[src/rtl/queue_share_pkg.sv]
// Shared types and helpers for the shared-push bounded queue controller.
package queue_share_pkg;

    // Queue occupancy state; FLUSH is a one-cycle state after a flush request.
    typedef enum logic [1:0] {
        EMPTY  = 2'd0,
        ACTIVE = 2'd1,
        FULL   = 2'd2,
        FLUSH  = 2'd3
    } qstate_e;

    // Pointer increment with explicit wrap at depth-1 (depth need not be a power of two).
    function automatic int unsigned next_ptr(input int unsigned ptr, input int unsigned depth);
        return (ptr == depth - 32'd1) ? 32'd0 : ptr + 32'd1;
    endfunction

endpackage

[src/rtl/queue_share_ctrl_rr_arbiter.sv]
// Round-robin arbiter: the search starts one past the last winner and wraps.
// grant is one-hot (all zero when disabled or nothing requests), index is its position.
module rr_arbiter #(
    parameter int N_REQ = 2,
    localparam int IDX_W = (N_REQ > 1) ? $clog2(N_REQ) : 1
) (
    input  logic [N_REQ-1:0] req,
    input  logic             enable,
    input  logic [IDX_W-1:0] last,
    output logic [N_REQ-1:0] grant,
    output logic [IDX_W-1:0] index
);

    logic             w_found;
    logic [IDX_W-1:0] w_cand;

    // Scan requesters in priority order last+1, last+2, ... and pick the first valid one.
    always_comb begin
        grant   = '0;
        index   = '0;
        w_found = 1'b0;
        w_cand  = '0;
        for (int k = 1; k <= N_REQ; k++) begin
            if (int'(last) + k >= N_REQ) begin
                w_cand = IDX_W'(int'(last) + k - N_REQ);
            end else begin
                w_cand = IDX_W'(int'(last) + k);
            end
            if (enable && !w_found && req[w_cand]) begin
                grant[w_cand] = 1'b1;
                index         = w_cand;
                w_found       = 1'b1;
            end
        end
    end

endmodule

[src/rtl/queue_share_ctrl.sv]
// Bounded FIFO controller: N_REQ producers share one push port through a
// round-robin arbiter, one consumer pops through valid/ready, plus size/full/empty
// reporting and a one-cycle flush.
//
// Handshake: a transfer happens on a rising edge where valid && ready are both high.
// On the push side req_ready is a one-hot grant computed combinationally from
// req_valid and registered state, so a producer sees ready only while it is valid.
// On the pop side pop_valid depends on registered state only; pop_ready is ignored
// while pop_valid is low. flush overrides both ports for the cycle it is sampled.
module queue_share_ctrl
    import queue_share_pkg::*;
#(
    parameter int DEPTH  = 5,
    parameter int DATA_W = 32,
    parameter int N_REQ  = 2,
    localparam int SIZE_W = $clog2(DEPTH + 1)
) (
    input  logic                    clk,
    input  logic                    rst_n,
    input  logic [N_REQ-1:0]        req_valid,
    input  logic [N_REQ*DATA_W-1:0] req_data,
    output logic [N_REQ-1:0]        req_ready,
    output logic                    pop_valid,
    output logic [DATA_W-1:0]       pop_data,
    input  logic                    pop_ready,
    input  logic                    flush,
    output logic [SIZE_W-1:0]       size,
    output logic                    full,
    output logic                    empty,
    output logic [1:0]              dbg_state
);

    localparam int PTR_W = $clog2(DEPTH);
    localparam int IDX_W = $clog2(N_REQ);
    localparam logic [SIZE_W-1:0] DEPTH_C = SIZE_W'(DEPTH);

    logic [DATA_W-1:0] r_mem [DEPTH];
    logic [PTR_W-1:0]  r_wr_ptr;
    logic [PTR_W-1:0]  r_rd_ptr;
    logic [SIZE_W-1:0] r_count;
    qstate_e           r_state;
    logic [IDX_W-1:0]  r_last_grant;

    logic [SIZE_W-1:0] w_count_nxt;
    qstate_e           w_state_nxt;
    logic [N_REQ-1:0]  w_grant;
    logic [IDX_W-1:0]  w_grant_idx;
    logic              w_pop_valid;
    logic              w_pop_fire;
    logic              w_space;
    logic              w_arb_en;
    logic              w_push_fire;
    logic [DATA_W-1:0] w_push_data;

    // A pop frees a slot in the same cycle, so a full queue can still accept a push.
    assign w_pop_valid = (r_count != '0) && (r_state != FLUSH);
    assign w_pop_fire  = w_pop_valid && pop_ready && !flush;
    assign w_space     = (r_count < DEPTH_C) || w_pop_fire;
    assign w_arb_en    = w_space && (r_state != FLUSH) && !flush;

    rr_arbiter #(
        .N_REQ (N_REQ)
    ) u_arb (
        .req    (req_valid),
        .enable (w_arb_en),
        .last   (r_last_grant),
        .grant  (w_grant),
        .index  (w_grant_idx)
    );

    // The arbiter only grants valid requesters, so any grant bit is a completed push.
    assign w_push_fire = |w_grant;
    assign w_push_data = req_data[w_grant_idx*DATA_W +: DATA_W];

    // Occupancy update: simultaneous push and pop leave the count unchanged.
    always_comb begin
        w_count_nxt = r_count;
        if (w_push_fire && !w_pop_fire) begin
            w_count_nxt = r_count + SIZE_W'(1);
        end else if (!w_push_fire && w_pop_fire) begin
            w_count_nxt = r_count - SIZE_W'(1);
        end
    end

    // Next state follows the next count; flush wins, and FLUSH always falls to EMPTY.
    always_comb begin
        w_state_nxt = r_state;
        if (flush) begin
            w_state_nxt = FLUSH;
        end else if (r_state == FLUSH) begin
            w_state_nxt = EMPTY;
        end else if (w_count_nxt == '0) begin
            w_state_nxt = EMPTY;
        end else if (w_count_nxt == DEPTH_C) begin
            w_state_nxt = FULL;
        end else begin
            w_state_nxt = ACTIVE;
        end
    end

    // Control registers: pointers, count, state and round-robin history.
    always_ff @(posedge clk or negedge rst_n) begin
        if (!rst_n) begin
            r_wr_ptr     <= '0;
            r_rd_ptr     <= '0;
            r_count      <= '0;
            r_state      <= EMPTY;
            r_last_grant <= IDX_W'(N_REQ - 1);
        end else if (flush) begin
            r_wr_ptr <= '0;
            r_rd_ptr <= '0;
            r_count  <= '0;
            r_state  <= FLUSH;
        end else begin
            r_count <= w_count_nxt;
            r_state <= w_state_nxt;
            if (w_push_fire) begin
                r_wr_ptr     <= PTR_W'(next_ptr(32'(r_wr_ptr), DEPTH));
                r_last_grant <= w_grant_idx;
            end
            if (w_pop_fire) begin
                r_rd_ptr <= PTR_W'(next_ptr(32'(r_rd_ptr), DEPTH));
            end
        end
    end

    // Storage array; contents need no reset because count gates visibility.
    always_ff @(posedge clk) begin
        if (w_push_fire) begin
            r_mem[r_wr_ptr] <= w_push_data;
        end
    end

    assign req_ready = w_grant;
    assign pop_valid = w_pop_valid;
    assign pop_data  = r_mem[r_rd_ptr];
    assign size      = r_count;
    assign full      = (r_count == DEPTH_C);
    assign empty     = (r_count == '0);
    assign dbg_state = r_state;

endmodule

[config.mk]
export PLATFORM = asap7
export DESIGN_NAME = queue_share_ctrl
export DESIGN_NICKNAME = d
export VERILOG_FILES = /design/src/rtl/queue_share_pkg.sv /design/src/rtl/queue_share_ctrl_rr_arbiter.sv /design/src/rtl/queue_share_ctrl.sv
export SDC_FILE = /design/constraint.sdc
export NUM_CORES = 1
export LEC_CHECK = 0
export BUFFER_PORTS_ARGS = -buffer_cell BUFx2_ASAP7_75t_R
export CORE_ASPECT_RATIO = 0.75
export CORE_MARGIN = 0.75
export CORE_UTILIZATION = 35
export CORNER = TC
export DETAILED_ROUTE_END_ITERATION = 8
export PLACE_DENSITY = 0.57
export SLEW_MARGIN = 30
export SYNTH_ARGS = -nofsm -noshare
export SYNTH_HDL_FRONTEND = slang
export SYNTH_SLANG_ARGS = --single-unit
[constraint.sdc]
# times in ps, capacitances in fF
create_clock -name clk -period 320 [get_ports clk]
set_input_delay 32 -clock clk [delete_from_list [all_inputs] [get_ports clk]]
set_output_delay 32 -clock clk [all_outputs]
set_load 2 [all_outputs]
==> flow_metrics.py <==
metrics = {
    "die": {
        "start_util_pct": 35.8,
        "die_h_um": 17.7,
        "io_pins": 112,
        "coreArea_um2": 344,
        "rows": 59,
        "die_area_um2": 411,
        "fp.dieW_um": 23.2,
    },
    "global_route": {
        "grt_pass1_wl_um": 4240,
        "grt_pass1_vias": 7932,
        "grt_max_degree": 41,
        "track_usage_pct": 8.16,
        "overflow": 0,
    },
    "hold_path": {
        "hp-class": "in -> reg",
    },
    "timing": {
        "rsz0062_at_grt": "yes",
        "hold_viol": 0,
        "setup_viol": 32,
        "slew_viol_final": 0,
        "worst_pin_slew_ps": 96.9,
        "whs_ps": 3.02,
        "finClkSkew_ps": 12.7,
        "slew_headroom_pct": 69.7,
        "finalCritPeriodShare_pct": 119,
        "max_freq_mhz": 2630,
        "finalSetupTns_ps": -1700,
        "post-route-min-period_ps": 380,
        "fin_ws_ps": -60.1,
    },
    "logic_synthesis": {
        "syn_inst": 947,
        "synth.area.top_cells": "DFFHQNx1, OA21x2, NAND2x1, AO21x1, AND2x2",
        "syn_area_um2": 123,
        "syn_area_per_cell_um2": 0.130,
        "yosysWarnings": 1,
        "async_flop_share_pct": 6.98,
        "yosysTopAreaCellShare_pct": 37.9,
        "synth_top_cell_by_area": "DFFHQNx1",
        "synthDistinctLibCells": 31,
        "synthFlopType": "DFFHQNx1",
        "ys_top_cells_by_count": "NAND2x1, OA21x2, DFFHQNx1",
        "synth-seq-cells": 172,
        "ys_seq_area_share_pct": 41.6,
    },
    "place": {
        "preCtsSetupSlack_ps": 11.1,
        "post_dp_cell_area_um2": 134,
        "hpwlAfterDp_um": 1750,
        "gp_congestion": 0.537,
        "port_buffers": 111,
        "placed_cells": 1151,
    },
    "finish": {
        "final_util_pct": 42.6,
        "layout-drive-gt1-share_pct": 49.2,
        "n_fill_cell": 1675,
        "syn2layout_area_growth_pct": 19.1,
        "stdcell_area_um2": 147,
        "final_nets": 1145,
        "n_antenna_cell": 0,
        "final_cells": 1206,
    },
    "clock_network": {
        "cts_num_sinks": 172,
        "clockRootBuffer": "BUFx8",
        "path_clk_slew_ps": 15,
        "htree_levels": 4,
        "cts_tree": "built",
        "clk_latency_ps": 84,
        "cts_made_buffers": 17,
        "clk_path_buf_depth": 2,
    },
    "worst_setup_path": {
        "crit_path_start_kind": "flip-flop",
        "worst-r2r-setup-slack_ps": 6,
        "crit_type": "reg -> out",
        "critPathCaptureType": "output pin",
        "cp.required_ps": 288,
        "cp_max_fo": 9,
        "crit_arrival_ps": 348,
    },
    "routing": {
        "vias": 8764,
        "drt_first_pass_iters": 3,
        "drc": 0,
        "wl_um": 2760,
        "wl_per_cell_um": 2.29,
        "drtIter0Drc": 196,
        "vias_per_cell": 7.27,
        "final_antenna_net_count": 0,
    },
    "power": {
        "ir_drop_v": 0.00765,
        "total_power_mw": 3.44,
        "powerDensity_nw_per_um2": 23400,
        "p_leak_nw": 140,
    },
    "run": {
        "drv_cap": 0,
    },
    "run_status": {
        "status": "finished, violations left",
        "failed_checks": "setup timing",
    },
}
==> repair_timing <==
item	CTS	global route
endpoints found under the hold margin	19	0
pin swaps	1	9
setup buffers	9	6
hold buffers	5	0
resized for setup	32	31
gates cloned	3	2
endpoints found under the setup margin	34	79
==> final cells by class <==
cell class              count  area [µm²]  share of cell area, %
multi-input cells         682        66.1                   45.1
flip-flops and latches    172        51.2                   34.9
repair buffers            174        16.7                   11.4
clock buffers              26        7.32                   4.99
well taps                 118        3.44                   2.35
inverters                  16       0.787                  0.537
tie cells                  12       0.525                  0.358
clock inverters             6       0.467                  0.318
==> logic make-up (layout without fill, tap and decap cells) <==
family	Yosys count	in the layout	synth area share [%]
xor gates and xnor gates	2	2	0.261
buffers and inverters	92	222	5.38
DFF	172	172	41.6
AOI/OAI and AO/OA	342	342	28.1
and+or+nand+nor	338	338	24.6
other	1	12	0.0355
==> critical path, cell delays in order, from the launching register on <==
cell	delay (ps)
DFFASRHQNx1	60
BUFx6f	28
BUFx24	29
AND2x2	20
AO21x1	22
OR2x2	22
OA211x2	36
AOI21x1	18
BUFx3	25
==> metal layers <==
layer | wire length [µm] | GRT usage, % | share of wire (%)
M7 | 0 | 0 | 0
M6 | 0 | 0 | 0
M5 | 62 | 1.95 | 2.2
M4 | 195 | 2.71 | 7.1
M3 | 1180 | 14.0 | 43
M2 | 1320 | 21.7 | 48
==> cells in the final DEF, fill, tap and decap left out, types with 2 or more instances in the layout <==
master	count
OA21x2	164
DFFHQNx1	160
NAND2x1	153
AO21x1	105
BUFx2	88
AND2x2	69
BUFx3	59
AND3x1	41
OR2x2	35
OA211x2	35
AOI21x1	32
BUFx6f	20
BUFx16f	19
INVx1	12
DFFASRHQNx1	12
TIEHIx1	12
NAND2x2	11
INVx3	7
OR3x1	6
NOR2x1	5
NOR3x1	4
BUFx24	4
BUFx4f	4
OAI21x1	3
AND2x4	3
INVx2	2
OR4x1	2
AND4x1	2
OR5x1	2
XNOR2x2	2
BUFx10	2
BUFx12f	2
==> where the power goes <==
part	total, mW	switching (mW)	internal [mW]
combinational	1.27	0.448	0.818
clock	0.763	0.273	0.490
sequential	1.41	0.216	1.19
==> sequential cells by signal, summed over array words and instances (netlist names) <==
register      cells
dbg_state         2
size              3
r_rd_ptr          3
r_mem           160
r_last_grant      1
r_wr_ptr          3
==> worst paths after layout <==
kind                                          start                       end  cells past startpoint
max                         r_rd_ptr[0]$_DFFE_PN0P_              pop_data[31]                      8
min                                    req_data[25]    r_mem[0][25]$_DFFE_PP_                      3
max reg2reg                       size[0]$_DFF_PN0_     r_mem[4][1]$_DFFE_PP_                      7
min reg2reg                r_last_grant$_DFFE_PN1P_  r_last_grant$_DFFE_PN1P_                      1
max in group asynchronous                     rst_n  r_last_grant$_DFFE_PN1P_                      5
min in group asynchronous                     rst_n   r_rd_ptr[0]$_DFFE_PN0P_                      5
No activity file was read; power rests on OpenSTA's default activity.
